**src/rtl/booth_pkg.sv**
```systemverilog
// Shared types and helpers for the Booth multiply-accumulate controller:
// FSM state encoding, operand/product widths and product sign extension.
package booth_pkg;

  localparam int OP_W   = 4;
  localparam int PROD_W = 8;

  typedef enum logic [2:0] {
    IDLE  = 3'd0,
    START = 3'd1,
    ARM   = 3'd2,
    WAIT  = 3'd3,
    ACCUM = 3'd4,
    OUT   = 3'd5
  } state_e;

  // Callers narrow the 32-bit result to their own accumulator width.
  function automatic logic [31:0] sext_prod(input logic [PROD_W-1:0] p);
    return {{(32-PROD_W){p[PROD_W-1]}}, p};
  endfunction

endpackage

```
**src/rtl/booth_mac_acc.sv**
```systemverilog
// Signed accumulator with sticky overflow detection.
// Optional clamping on overflow is enabled with BOOTH_MAC_SAT_EN; otherwise the sum wraps.
module booth_mac_acc
  import booth_pkg::*;
#(
  parameter int ACC_W = 12
) (
  input  logic              clk,
  input  logic              rst,
  input  logic              clr_i,
  input  logic              en_i,
  input  logic [PROD_W-1:0] product_i,
  output logic [ACC_W-1:0]  acc_o,
  output logic              ovf_o
);

  logic [ACC_W-1:0] acc_q, acc_d;
  logic             ovf_q, ovf_d;
  logic [ACC_W:0]   prod_ext;
  logic [ACC_W:0]   sum;
  logic             sum_ovf;

`ifdef BOOTH_MAC_SAT_EN
  localparam logic [ACC_W-1:0] SAT_MAX = {1'b0, {(ACC_W-1){1'b1}}};
  localparam logic [ACC_W-1:0] SAT_MIN = {1'b1, {(ACC_W-1){1'b0}}};
`endif

  // One guard bit: the top two bits disagree exactly when the sum leaves the signed ACC_W range.
  assign prod_ext = (ACC_W+1)'(sext_prod(product_i));
  assign sum      = {acc_q[ACC_W-1], acc_q} + prod_ext;
  assign sum_ovf  = sum[ACC_W] ^ sum[ACC_W-1];

  always_comb begin
    acc_d = acc_q;
    ovf_d = ovf_q;
    if (clr_i) begin
      acc_d = '0;
      ovf_d = 1'b0;
    end else if (en_i) begin
      ovf_d = ovf_q | sum_ovf;
`ifdef BOOTH_MAC_SAT_EN
      if (sum_ovf) begin
        acc_d = sum[ACC_W] ? SAT_MIN : SAT_MAX;
      end else begin
        acc_d = sum[ACC_W-1:0];
      end
`else
      acc_d = sum[ACC_W-1:0];
`endif
    end
  end

  always_ff @(posedge clk or posedge rst) begin
    if (rst) begin
      acc_q <= '0;
      ovf_q <= 1'b0;
    end else begin
      acc_q <= acc_d;
      ovf_q <= ovf_d;
    end
  end

  assign acc_o = acc_q;
  assign ovf_o = ovf_q;

endmodule

```
**src/rtl/booth_mac_ctrl.sv**
```systemverilog
// Sequencer around a 4-bit Booth multiplier: accepts operand pairs, runs the multiplier,
// accumulates products per group and hands the sum downstream. Saturation: BOOTH_MAC_SAT_EN.
module booth_mac_ctrl
  import booth_pkg::*;
#(
  parameter int ACC_W = 12,
  parameter int CNT_W = 8
) (
  input  logic              clk,
  input  logic              rst,
  input  logic              in_valid,
  output logic              in_ready,
  input  logic [OP_W-1:0]   in_multiplier,
  input  logic [OP_W-1:0]   in_multiplicand,
  input  logic              in_last,
  output logic              mul_start,
  output logic [OP_W-1:0]   mul_multiplier,
  output logic [OP_W-1:0]   mul_multiplicand,
  input  logic              mul_busy,
  input  logic [PROD_W-1:0] mul_product,
  output logic              acc_valid,
  input  logic              acc_ready,
  output logic [ACC_W-1:0]  acc_out,
  output logic [CNT_W-1:0]  acc_count,
  output logic              acc_ovf
);

  state_e            state_q;
  logic              in_ready_q;
  logic              mul_start_q;
  logic              acc_valid_q;
  logic [OP_W-1:0]   mplier_q;
  logic [OP_W-1:0]   mcand_q;
  logic              last_q;
  logic [PROD_W-1:0] prod_q;
  logic [CNT_W-1:0]  count_q;
  logic              acc_en;
  logic              acc_clr;

  // in_ready_q stays low while reset is held and rises on the first edge after release.
  always_ff @(posedge clk or posedge rst) begin
    if (rst) begin
      state_q     <= IDLE;
      in_ready_q  <= 1'b0;
      mul_start_q <= 1'b0;
      acc_valid_q <= 1'b0;
      mplier_q    <= '0;
      mcand_q     <= '0;
      last_q      <= 1'b0;
      prod_q      <= '0;
      count_q     <= '0;
    end else begin
      case (state_q)
        IDLE: begin
          in_ready_q <= 1'b1;
          if (in_valid && in_ready_q) begin
            mplier_q    <= in_multiplier;
            mcand_q     <= in_multiplicand;
            last_q      <= in_last;
            in_ready_q  <= 1'b0;
            mul_start_q <= 1'b1;
            state_q     <= START;
          end
        end
        START: begin
          mul_start_q <= 1'b0;
          state_q     <= ARM;
        end
        ARM: begin
          // The multiplier may not have raised busy yet, so it is not trusted this cycle.
          state_q <= WAIT;
        end
        WAIT: begin
          if (!mul_busy) begin
            prod_q  <= mul_product;
            state_q <= ACCUM;
          end
        end
        ACCUM: begin
          count_q <= count_q + CNT_W'(1);
          if (last_q) begin
            acc_valid_q <= 1'b1;
            state_q     <= OUT;
          end else begin
            in_ready_q <= 1'b1;
            state_q    <= IDLE;
          end
        end
        OUT: begin
          if (acc_ready) begin
            acc_valid_q <= 1'b0;
            count_q     <= '0;
            in_ready_q  <= 1'b1;
            state_q     <= IDLE;
          end
        end
        default: begin
          in_ready_q  <= 1'b0;
          mul_start_q <= 1'b0;
          acc_valid_q <= 1'b0;
          state_q     <= IDLE;
        end
      endcase
    end
  end

  assign acc_en  = (state_q == ACCUM);
  assign acc_clr = (state_q == OUT) && acc_ready;

  booth_mac_acc #(
    .ACC_W(ACC_W)
  ) u_acc (
    .clk      (clk),
    .rst      (rst),
    .clr_i    (acc_clr),
    .en_i     (acc_en),
    .product_i(prod_q),
    .acc_o    (acc_out),
    .ovf_o    (acc_ovf)
  );

  assign in_ready         = in_ready_q;
  assign mul_start        = mul_start_q;
  assign mul_multiplier   = mplier_q;
  assign mul_multiplicand = mcand_q;
  assign acc_valid        = acc_valid_q;
  assign acc_count        = count_q;

endmodule
```
**config.mk**
```make
export PLATFORM = ihp-sg13g2
export DESIGN_NAME = booth_mac_ctrl
export DESIGN_NICKNAME = d
export VERILOG_FILES = /design/src/rtl/booth_pkg.sv /design/src/rtl/booth_mac_acc.sv /design/src/rtl/booth_mac_ctrl.sv
export SDC_FILE = /design/constraint.sdc
export NUM_CORES = 1
export LEC_CHECK = 0
export BUFFER_PORTS_ARGS = -buffer_cell sg13g2_buf_2
export CAP_MARGIN = 20
export CORE_UTILIZATION = 45
export DETAILED_ROUTE_END_ITERATION = 6
export GPL_TIMING_DRIVEN = 0
export PLACE_DENSITY = 0.69
export SYNTH_ARGS = -nofsm -noshare
export SYNTH_HDL_FRONTEND = slang
export SYNTH_SLANG_ARGS = --single-unit
```
**constraint.sdc**
```tcl
create_clock -name clk -period 2.4 [get_ports clk]
set_input_delay 0.48 -clock clk [delete_from_list [all_inputs] [get_ports clk]]
set_output_delay 0.48 -clock clk [all_outputs]
set_load 0.05 [all_outputs]
```
==> metrics.csv, run 1 <==
stage;metric;value;unit
sta;worst slew pin tran;0.5135;ns
routing;Via density;5.858;
clocking;clock tree buffer depth;2;
sta;final slew viol count;0;
routing;via count;1933;
worst_setup_path;CP startpoint kind;flip-flop;
clocking;CTS tree;done;
worst_setup_path;slowest stage delay, CP;0.24;ns
sta;worst hold slack;0.2980;ns
grt;global-route wire length before repair;12.90;mm
floorplan;Initial Util;0.4644;
power_and_ir_drop;peak supply drop;4.635;mV
worst_setup_path;crit-path cells;buf_1, a21oi_1, o21ai_1, nand4_1, a21oi_1, nor3_2, or4_1, a21o_1, mux2_1;
finish;Seq. cell area;0.002156;sq mm
sta;Fin. Hold Viols;0;
yosys;Netlist Area Pre-Place;0.004255;sq mm
sta;final worst path period need;1.653;ns
sta;max-fanout violation count;0;
finish;layout cell share with drive strength beyond 1;0.2121;
finish;Layout Area Growth over Synthesis;17.78;%
yosys;Syn Area/Cell;17.23;sq um
worst_setup_path;Crit Path Class;flip-flop to flip-flop;
finish;fillcell total;514;
clocking;clock latency at the later pin of the worst-skew pair;0.23;ns
floorplan;Die Ht;132.2;um
finish;most frequent cells in the layout;buf_2 (54), dfrbpq_1 (44), o21ai_1 (26), buf_1 (25), nor2_1 (23);
yosys;sequential element share of the synthesized area;0.5066;
grt;number of global-route vias before repair;2026;
grt;total global-route track usage;0.06532;
grt;pin count of the biggest net entering global routing;9;
finish;# diodes;0;
worst_setup_path;crit-path max FO;8;
routing;DRT Wirelength;8.014;mm
sta;final worst path period share;0.6888;
routing;Metal4 Wirelength;102;um
routing;Metal3 wire length;3.495;mm
worst_setup_path;R2R cell count;9;
worst_setup_path;type of element capturing the critical path;flip-flop;
yosys;post-synth net total;269;
routing;Final ANT Viol Nets;0;
floorplan;die area;0.01749;sq mm
finish;area of the multi-input gates;0.001923;sq mm
yosys;synthesized flop and latch total;44;
floorplan;Tap Cells;0;
flow_run;Max Cap Violations;0;
status;status;complete, no violations;
clocking;clock slew at reported path FFs;0.05;ns
placed_design;dpl hpwl;6.105;mm
clocking;Post-CTS Setup Inserts;0;
sta;endpoints failing setup;0;
clocking;CTS sink count;44;
finish;Non-Filler Instances;330;
grt;grt ovf;0;
yosys;Syn Inst Count;247;
clocking;hold_buf cts;0;
hold_path;Hold Crit Class;flip-flop to flip-flop;
clocking;root buf cell;buf_4;
clocking;H-tree levels;3;
grt;initial antenna violation count;0;
routing;WL per Instance;24.28;um
sta;final setup skew;0.003560;ns
routing;Detailed Routing Iterations Pass 1;4;
sta;Setup Total Neg Slack;0;ns
sta;Slew HR;0.7952;
worst_setup_path;CP arrival;1.77;ns
worst_setup_path;CP required;2.52;ns
sta;RSZ-0062 raised after global routing;no;
routing;Metal2 wire length;4.416;mm
worst_setup_path;slowest CP cell;or4_1;
clocking;cts bufs inserted;9;
placed_design;port buffer count;53;
floorplan;Die W;132.2;um
placed_design;dpl cells;317;
finish;final net count;350;
finish;commonest non-fill, non-tap cell in the layout;buf_2;
floorplan;row cnt;25;
routing;detailed router's first-iteration violation count;90;
sta;FMAX;604.9;MHz
hold_path;Hold Crit Depth;1;
routing;DRC viols;0;
floorplan;core area;0.009163;sq mm
floorplan;io pins;54;
worst_setup_path;CP most frequent cell;a21oi_1;
power_and_ir_drop;PwrDens;682.4;mW/mm^2
clocking;PostCTS Resize Cnt;0;
placed_design;Routability Congestion;0.4935;
yosys;Synth cell types;29;
power_and_ir_drop;Leak;285.7;nW
yosys;Ys Warns;1;
==> report_power, final <==
part           internal, mW  switching [mW]
Clock                 0.143           0.170
Combinational         0.556           0.879
Sequential             1.46           0.211
Total                  2.16            1.26
==> flip-flops by register name (all words and copies together), names as in the netlist <==
signal and cells:
u_acc.acc_o 12, state_q 3, u_acc.ovf_o 1, last_q 1, mul_start 1, mul_multiplier 4, in_ready 1, acc_count 8
prod_q 8, mul_multiplicand 4, acc_valid 1
==> through the flow <==
step             util  power [mW]  setup WS [ns]  area [sq um]
6_report       0.5469       3.420         0.7469          5011
5_1_grt        0.5469       3.619         0.5565          5011
4_1_cts        0.5469       3.445         0.7527          5011
3_5_place_dp   0.5303       3.132         0.6822          4859
3_3_place_gp   0.5168       3.065         0.5711          4736
2_1_floorplan       -       2.725         0.8079          4255
==> routing by layer <==
layer | GRT usage | part of all wire | vias to the layer above
Metal1 | - | - | 1056
Metal2 | 0.1698 | 0.55 | 851
Metal3 | 0.1001 | 0.44 | 26
Metal4 | 0 | 0.013 | 0
Metal5 | 0 | 0 | -
==> final timing paths <==
kind                                                        end  slack, ns                       start
worst max-delay path                u_acc.acc_o[11]$_DFFE_PP0P_       0.75  u_acc.acc_o[4]$_DFFE_PP0P_
worst min-delay path                   acc_count[7]$_DFFE_PP0P_       0.30    acc_count[7]$_DFFE_PP0P_
worst max register to register      u_acc.acc_o[11]$_DFFE_PP0P_       0.75  u_acc.acc_o[4]$_DFFE_PP0P_
worst min register to register         acc_count[7]$_DFFE_PP0P_       0.30    acc_count[7]$_DFFE_PP0P_
max in group asynchronous       mul_multiplicand[2]$_DFFE_PP0P_       1.23                         rst
min in group asynchronous            u_acc.acc_o[5]$_DFFE_PP0P_       0.66                         rst
==> layout make-up <==
| class | count | area share |
|---|---|---|
| Clock inverter | 4 | 0.004345 |
| Inverter | 13 | 0.01412 |
| Multi-Input combinational cell | 179 | 0.3838 |
| Timing Repair Buffer | 70 | 0.1206 |
| Sequential cell | 44 | 0.4301 |
| Clock buffer | 9 | 0.02607 |
| Buffer | 11 | 0.02100 |
==> cell families after synthesis <==
| logic type | Yosys count | synth area share |
|---|---|---|
| and+or+nand+nor | 89 | 0.1795 |
| AOI/OAI and AO/OA | 54 | 0.1292 |
| DFF | 44 | 0.5066 |
| buffers and inverters | 24 | 0.04137 |
| muxes | 22 | 0.09553 |
| xor gates and xnor gates | 14 | 0.04776 |
==> critical path, delay by kind of cell, from the launching register on <==
family / cells / cell delay, ns
compound gates: 4 / 0.49
buf+inv: 1 / 0.16
flops: 1 / 0.20
mux: 1 / 0.11
simple gates: 3 / 0.58
==> Yosys cell counts <==
| cell type | n | area (sq um) |
|---|---|---|
| a21o_1 | 8 | 101.6 |
| a21oi_1 | 11 | 99.79 |
| a221oi_1 | 4 | 58.06 |
| a22oi_1 | 5 | 54.24 |
| and2_1 | 6 | 54.43 |
| buf_1 | 8 | 58.06 |
| buf_2 | 1 | 9.072 |
| buf_4 | 1 | 14.52 |
| buf_8 | 1 | 23.59 |
| dfrbpq_1 | 44 | 2156 |
| inv_1 | 13 | 70.76 |
| mux2_1 | 18 | 326.6 |
| mux2_2 | 4 | 79.83 |
| nand2_1 | 21 | 152.4 |
| nand2b_1 | 3 | 27.22 |
| nand3_1 | 11 | 99.79 |
| nand3b_1 | 2 | 25.40 |
| nand4_1 | 3 | 32.66 |
| nor2_1 | 23 | 166.9 |
| nor2b_1 | 6 | 54.43 |
| nor3_1 | 6 | 54.43 |
| nor3_2 | 1 | 16.33 |
| nor4_1 | 2 | 21.77 |
| o21ai_1 | 26 | 235.9 |
| or2_1 | 2 | 18.14 |
| or3_1 | 2 | 25.40 |
| or4_1 | 1 | 14.52 |
| xnor2_1 | 9 | 130.6 |
| xor2_1 | 5 | 72.58 |
Power figures use the tool's default switching activity.
==> inputs of run 2 (changes only) <==
- clock period: 2.4 -> 1.64 ns (I/O delays scaled with it)
==> run 2 against run 1 <==
Net effect: total power rose by 49%; final area rose by 1.8%; clock power rose by 44%; utilization rose by 1.0 points; largest power group unchanged.
==> metrics.csv, run 2 (synthesized netlist as in run 1, its figures left out) <==
stage;metric;value;unit;change
finish;Finished Core Util;0.5570;;was 0.5469
sta;final setup skew;0.003286;ns;was 0.003560 ns
sta;Fin. Hold Viols;0;;unchanged
routing;Detailed Routing Iterations Pass 1;4;;unchanged
worst_setup_path;CP startpoint;u_acc.acc_o[4]$_DFFE_PP0P_;;unchanged
routing;Via density;5.828;;was 5.858
sta;FMAX;632.6;MHz;was 604.9 MHz
worst_setup_path;Critical Path Sink;u_acc.acc_o[9]$_DFFE_PP0P_;;was u_acc.acc_o[11]$_DFFE_PP0P_
finish;Layout Area Growth over Synthesis;19.96;%;was 17.78%
power_and_ir_drop;share of total power in the clock network;0.089;;was 0.091
routing;DRC viols;0;;unchanged
routing;DRT Wirelength;8.123;mm;was 8.014 mm
clocking;hold_buf cts;0;;unchanged
status;status;complete, no violations;;unchanged
sta;Setup Total Neg Slack;0;ns;unchanged
worst_setup_path;R2R setup slack;0.06;ns;was 0.75 ns
power_and_ir_drop;combinational share of power;0.427;;was 0.420
floorplan;Tap Cells;0;;unchanged
sta;Slew HR;0.7963;;was 0.7952
worst_setup_path;Crit Path Class;flip-flop to flip-flop;;unchanged
finish;layout cell share with drive strength beyond 1;0.2433;;was 0.2121
worst_setup_path;slowest CP cell;nor3_2;;was or4_1
sta;endpoints failing setup;0;;unchanged
placed_design;dpl hpwl;6.105;mm;unchanged
worst_setup_path;type of element capturing the critical path;flip-flop;;unchanged
hold_path;Hold Crit Class;input port to flip-flop;;was flip-flop to flip-flop
floorplan;Die W;132.2;um;unchanged
floorplan;io pins;54;;unchanged
sta;max-fanout violation count;0;;unchanged
grt;pin count of the biggest net entering global routing;9;;unchanged
power_and_ir_drop;Internal Dissipation;3.231;mW;was 2.160 mW
clocking;root buf cell;buf_4;;unchanged
worst_setup_path;R2R cell count;10;;was 9
flow_run;Max Cap Violations;0;;unchanged
sta;final slew viol count;0;;unchanged
clocking;H-tree levels;3;;unchanged
power_and_ir_drop;switching pwr;1.862;mW;was 1.260 mW
worst_setup_path;slowest stage delay, CP;0.25;ns;was 0.24 ns
worst_setup_path;crit-path cells;buf_8, a221oi_1, o21ai_1, nand4_1, buf_2, a21oi_1, nor3_2, mux2_2, a21o_1, a21o_1;;was buf_1, a21oi_1, o21ai_1, nand4_1, a21oi_1, nor3_2, or4_1, a21o_1, mux2_1
placed_design;port buffer count;53;;unchanged
sta;worst slew pin tran;0.5108;ns;was 0.5135 ns
finish;# diodes;0;;unchanged
sta;final worst path period need;1.581;ns;was 1.653 ns
clocking;cts bufs inserted;9;;unchanged
clocking;CTS sink count;44;;unchanged
floorplan;Initial Util;0.4644;;unchanged
placed_design;DP Worst Slack;0.0008137;ns;was 0.6822 ns
grt;global-route wire length before repair;12.90;mm;about the same
grt;initial antenna violation count;0;;unchanged
power_and_ir_drop;Switching Fraction;0.3656;;was 0.3683
sta;setup ws final;0.05920;ns;was 0.7469 ns
power_and_ir_drop;Leak;282.4;nW;was 285.7 nW
routing;Final ANT Viol Nets;0;;unchanged
routing;WL per Instance;24.10;um;was 24.28 um
power_and_ir_drop;total power;5.093;mW;was 3.420 mW
routing;detailed router's first-iteration violation count;96;;was 90
worst_setup_path;CP arrival;1.69;ns;was 1.77 ns
power_and_ir_drop;PwrDens;997.9;mW/mm^2;was 682.4 mW/mm^2
floorplan;row cnt;25;;unchanged
finish;post-route cell area;0.005104;sq mm;was 0.005011 sq mm
worst_setup_path;CP required;1.75;ns;was 2.52 ns
clocking;clock slew at reported path FFs;0.05;ns;about the same
placed_design;Routability Congestion;0.4935;;unchanged
power_and_ir_drop;sequential share of power;0.485;;was 0.489
placed_design;dpl cells;317;;unchanged
sta;worst hold slack;0.2898;ns;was 0.2980 ns
sta;final worst path period share;0.9639;;was 0.6888
worst_setup_path;Reg-to-Reg Start;u_acc.acc_o[4]$_DFFE_PP0P_;;unchanged
finish;most frequent cells in the layout;buf_2 (56), dfrbpq_1 (37), buf_1 (29), o21ai_1 (26), nor2_1 (22);;was buf_2 (54), dfrbpq_1 (44), o21ai_1 (26), buf_1 (25), nor2_1 (23)
finish;commonest non-fill, non-tap cell in the layout;buf_2;;unchanged
grt;total global-route track usage;0.06532;;unchanged
worst_setup_path;CP most frequent cell;a21o_1;;was a21oi_1
routing;via count;1964;;was 1,933
clocking;CTS tree;done;;unchanged
clocking;clock latency at the later pin of the worst-skew pair;0.22;ns;was 0.23 ns
floorplan;Die Ht;132.2;um;unchanged
clocking;clock tree buffer depth;2;;unchanged
worst_setup_path;Worst R2R End;u_acc.acc_o[9]$_DFFE_PP0P_;;was u_acc.acc_o[11]$_DFFE_PP0P_
grt;grt ovf;0;;unchanged
worst_setup_path;crit-path max FO;8;;unchanged
power_and_ir_drop;peak supply drop;6.535;mV;was 4.635 mV
finish;max reg flops;12;;unchanged
floorplan;die area;0.01749;sq mm;unchanged
finish;Non-Filler Instances;337;;was 330
finish;final net count;357;;was 350
placed_design;dpl cell area;0.004859;sq mm;unchanged
floorplan;core area;0.009163;sq mm;unchanged
grt;number of global-route vias before repair;2034;;was 2,026
worst_setup_path;CP startpoint kind;flip-flop;;unchanged
==> run 2: worst min-delay path by stage <==
stage / startpoint / to / slack (ns) / cells past startpoint
6_report: mul_product[3] / prod_q[3]$_DFFE_PP0P_ / 0.29 / 2
5_1_grt: mul_product[3] / prod_q[3]$_DFFE_PP0P_ / 0.26 / 2
4_1_cts: mul_product[6] / prod_q[6]$_DFFE_PP0P_ / 0.28 / 2
3_5_place_dp: acc_count[7]$_DFFE_PP0P_ / acc_count[7]$_DFFE_PP0P_ / 0.30 / 1
3_3_place_gp: acc_count[7]$_DFFE_PP0P_ / acc_count[7]$_DFFE_PP0P_ / 0.28 / 1
2_1_floorplan: last_q$_DFFE_PP0P_ / last_q$_DFFE_PP0P_ / 0.31 / 1
==> run 2: power by group through the flow <==
stage          clock network, mW  registers (mW)  logic (mW)
5_1_grt                    0.511            2.53        2.35
3_5_place_dp                   0            2.47        2.12
6_report                   0.452            2.47        2.17
2_1_floorplan                  0            2.96        1.02
4_1_cts                    0.469            2.45        2.13
3_3_place_gp                   0            2.46        2.02
==> run 2: cell type report <==
cell class,count,area [sq um]
flip-flops and latches,44,2168
inverters,13,70.76
plain buffers,11,105.2
multi-input cells,179,1932
repair buffers,77,675.0
fillers,507,4059
clock inverters,4,21.77
clock buffers,9,130.6
==> run 2: metal layers <==
| metal | vias up | share of wire | global-route usage | wire length [um] |
|---|---|---|---|---|
| Metal1 | 1073 | - | - | - |
| Metal2 | 861 | 0.55 | 0.1695 | 4446 |
| Metal3 | 28 | 0.43 | 0.1003 | 3484 |
| Metal4 | 2 | 0.021 | 0 | 170 |
| Metal5 | - | 0.0026 | 0 | 21 |
==> run 2: critical path: cells and delay by family, from the launching register on <==
kind,cells,cell delay (ns)
AOI/OAI and AO/OA,5,0.52
DFF,1,0.20
and+or+nand+nor,2,0.31
muxes,1,0.25
buffers and inverters,2,0.17
==> run 2: what timing repair did <==
item / 4_1_cts / 5_1_grt
setup buffers: 1 / 6
pin swaps: 0 / 5
resized for setup: 0 / 13
setup endpoints to repair: 3 / 10
==> inputs of run 3 (changes only) <==
- CTS_BUF_LIST: default -> sg13g2_buf_16
==> run 3 against run 2 <==
Net effect: global-route usage is 0.11 points higher; critical path depth did not move; sequential share of layout area shrank 2.3 points; via count rose by 2.6%; maximum frequency increased by 0.59%; die area did not move; combinational power about the same; wire length is 2.0% higher; worst hold slack better by 0.0035 ns; flip-flop and latch count unchanged.
==> metrics.csv, run 3 (synthesized netlist as in run 1, its figures left out) <==
stage;metric;value;unit;change
worst_setup_path;CP startpoint kind;flip-flop;;unchanged
finish;most frequent cells in the layout;buf_2 (56), dfrbpq_1 (41), buf_1 (29), o21ai_1 (26);;was buf_2 (56), dfrbpq_1 (37), buf_1 (29), o21ai_1 (26), nor2_1 (22)
grt;initial antenna violation count;0;;unchanged
finish;max reg flops;12;;unchanged
finish;Layout Area Growth over Synthesis;26.40;%;was 19.96%
placed_design;dpl cell area;0.004859;sq mm;unchanged
sta;max-fanout violation count;0;;unchanged
worst_setup_path;Crit Path Class;flip-flop to flip-flop;;unchanged
routing;Metal3 wire length;3.603;mm;was 3.484 mm
floorplan;Tap Cells;0;;unchanged
worst_setup_path;CP startpoint;u_acc.acc_o[4]$_DFFE_PP0P_;;unchanged
sta;worst slew pin tran;0.5235;ns;was 0.5108 ns
worst_setup_path;CP arrival;1.62;ns;was 1.69 ns
placed_design;dpl cells;317;;unchanged
worst_setup_path;crit-path max FO;8;;unchanged
sta;final worst path period need;1.572;ns;was 1.581 ns
routing;Metal4 Wirelength;245;um;was 170 um
placed_design;port buffer count;53;;unchanged
worst_setup_path;WP depth;10;;unchanged
routing;Metal2 wire length;4.440;mm;was 4.446 mm
worst_setup_path;type of element capturing the critical path;flip-flop;;unchanged
finish;Seq. cell area;0.002161;sq mm;was 0.002168 sq mm
clocking;clock tree buffer depth;2;;unchanged
clocking;clock slew at reported path FFs;0.02;ns;was 0.05 ns
routing;via count;2015;;was 1,964
power_and_ir_drop;switching pwr;1.982;mW;was 1.862 mW
routing;Detailed Routing Iterations Pass 1;4;;unchanged
finish;commonest non-fill, non-tap cell in the layout;buf_2;;unchanged
flow_run;Max Cap Violations;0;;unchanged
floorplan;Die W;132.2;um;unchanged
power_and_ir_drop;peak supply drop;5.780;mV;was 6.535 mV
finish;Non-Filler Instances;337;;unchanged
routing;WL per Instance;24.60;um;was 24.10 um
status;status;complete, no violations;;unchanged
placed_design;dpl hpwl;6.105;mm;unchanged
routing;DRC viols;0;;unchanged
worst_setup_path;slowest stage delay, CP;0.25;ns;about the same
hold_path;Hold Crit Class;flip-flop to flip-flop;;was input port to flip-flop
power_and_ir_drop;share of total power in the clock network;0.198;;was 0.089
worst_setup_path;Reg-to-Reg Start;u_acc.acc_o[4]$_DFFE_PP0P_;;unchanged
placed_design;Routability Congestion;0.4935;;unchanged
grt;number of global-route vias before repair;2029;;was 2,034
finish;post-route cell area;0.005378;sq mm;was 0.005104 sq mm
floorplan;die area;0.01749;sq mm;unchanged
power_and_ir_drop;Switching Fraction;0.3413;;was 0.3656
worst_setup_path;CP most frequent cell;a21o_1;;unchanged
worst_setup_path;Worst R2R End;u_acc.acc_o[9]$_DFFE_PP0P_;;unchanged
floorplan;row cnt;25;;unchanged
sta;Fin. Hold Viols;0;;unchanged
worst_setup_path;R2R setup slack;0.07;ns;was 0.06 ns
worst_setup_path;crit-path cells;buf_8, a221oi_1, o21ai_1, nand4_1, buf_2, a21oi_1, nor3_2, mux2_2, a21o_1, a21o_1;;unchanged
finish;area of the multi-input gates;0.001936;sq mm;was 0.001932 sq mm
worst_setup_path;CP required;1.69;ns;was 1.75 ns
routing;DRT Wirelength;8.289;mm;was 8.123 mm
routing;Final ANT Viol Nets;0;;unchanged
sta;Slew HR;0.7912;;was 0.7963
finish;# diodes;0;;unchanged
floorplan;core area;0.009163;sq mm;unchanged
worst_setup_path;R2R cell count;10;;unchanged
power_and_ir_drop;combinational share of power;0.376;;was 0.427
finish;fillcell total;494;;was 507
grt;pin count of the biggest net entering global routing;9;;unchanged
worst_setup_path;Critical Path Sink;u_acc.acc_o[9]$_DFFE_PP0P_;;unchanged
finish;final net count;357;;unchanged
grt;global-route wire length before repair;12.93;mm;was 12.90 mm
clocking;CTS sink count;44;;unchanged
routing;Via density;5.979;;was 5.828
sta;final worst path period share;0.9582;;was 0.9639
power_and_ir_drop;total power;5.807;mW;was 5.093 mW
sta;FMAX;636.3;MHz;was 632.6 MHz
floorplan;io pins;54;;unchanged
clocking;root buf cell;buf_16;;was buf_4
finish;layout cell share with drive strength beyond 1;0.2344;;was 0.2433
power_and_ir_drop;PwrDens;1080;mW/mm^2;was 997.9 mW/mm^2
worst_setup_path;slowest CP cell;nor3_2;;unchanged
sta;final setup skew;0.004385;ns;was 0.003286 ns
routing;detailed router's first-iteration violation count;127;;was 96
clocking;cts bufs inserted;9;;unchanged
grt;grt ovf;0;;unchanged
clocking;CTS tree;done;;unchanged
sta;endpoints failing setup;0;;unchanged
grt;total global-route track usage;0.06642;;was 0.06532
clocking;H-tree levels;3;;unchanged
power_and_ir_drop;sequential share of power;0.426;;was 0.485
floorplan;Die Ht;132.2;um;unchanged
clocking;clock latency at the later pin of the worst-skew pair;0.16;ns;was 0.22 ns
worst_setup_path;Buf/Inv on CP;2;;unchanged
sta;final slew viol count;0;;unchanged
power_and_ir_drop;Leak;273.0;nW;was 282.4 nW
worst_setup_path;CP top delay family;compound AO/OA/AOI/OAI gates;;unchanged
power_and_ir_drop;Internal Dissipation;3.825;mW;was 3.231 mW
floorplan;Initial Util;0.4644;;unchanged
-- run 3: cell count changes in the layout (fill, tap and decap cells not counted) --
cell,previous run,this run
dfrbpq_2,7,3
nor2_2,1,2
nor2_1,22,21
dfrbpq_1,37,41
buf_4,10,1
buf_16,0,9
-- run 3: how the worst min path moves through the flow --
stage / to / cells after the start / from
6_report: acc_count[7]$_DFFE_PP0P_ / 1 / acc_count[7]$_DFFE_PP0P_
5_1_grt: acc_count[7]$_DFFE_PP0P_ / 1 / acc_count[7]$_DFFE_PP0P_
4_1_cts: acc_count[7]$_DFFE_PP0P_ / 1 / acc_count[7]$_DFFE_PP0P_
3_5_place_dp: acc_count[7]$_DFFE_PP0P_ / 1 / acc_count[7]$_DFFE_PP0P_
3_3_place_gp: acc_count[7]$_DFFE_PP0P_ / 1 / acc_count[7]$_DFFE_PP0P_
2_1_floorplan: last_q$_DFFE_PP0P_ / 1 / last_q$_DFFE_PP0P_
-- run 3: cell type report --
cell class / count / area share
Timing Repair Buffer: 77 / 0.1255
Clock inverter: 4 / 0.004049
Sequential cell: 44 / 0.4018
Multi-Input combinational cell: 179 / 0.3600
Clock buffer: 9 / 0.07591
Buffer: 11 / 0.01957
Inverter: 13 / 0.01316
-- run 3: power groups by stage --
stage	Combinational (mW)	Clock [mW]	Sequential, mW
floorplan	1.02	0	2.96
global placement	2.02	0	2.46
detailed placement	2.12	0	2.47
CTS	2.13	1.16	2.46
global route	2.36	1.21	2.54
finish	2.18	1.15	2.47
-- run 3: routing by layer --
layer | GRT usage | part of all wire | vias to the layer above
Metal5 | 0 | 0 | -
Metal4 | 0.0002691 | 0.030 | 0
Metal3 | 0.1029 | 0.43 | 43
Metal2 | 0.1709 | 0.54 | 903
Metal1 | - | - | 1069
-- run 3: timing repair --
item                                    in CTS  in global routing
hold buffers                                 0                  0
cloned                                       0                  0
endpoints found under the setup margin       1                 10
pin swaps                                    0                  6
setup buffers                                1                  6
gates resized for setup                      0                 10
-- run 3: through the flow --
stage / util / TNS (ns) / hold WS (ns) / worst slack, ns
6_report: 0.5869 / 0 / 0.2933 / 0.06849
5_1_grt: 0.5869 / -0.04145 / 0.3100 / -0.02384
4_1_cts: 0.5780 / 0 / 0.2985 / 0.006187
3_5_place_dp: 0.5303 / 0 / 0.2959 / 0.0008137
3_3_place_gp: 0.5168 / -1.189 / 0.2848 / -0.03694
2_1_floorplan: - / 0 / 0.3104 / 0.04789
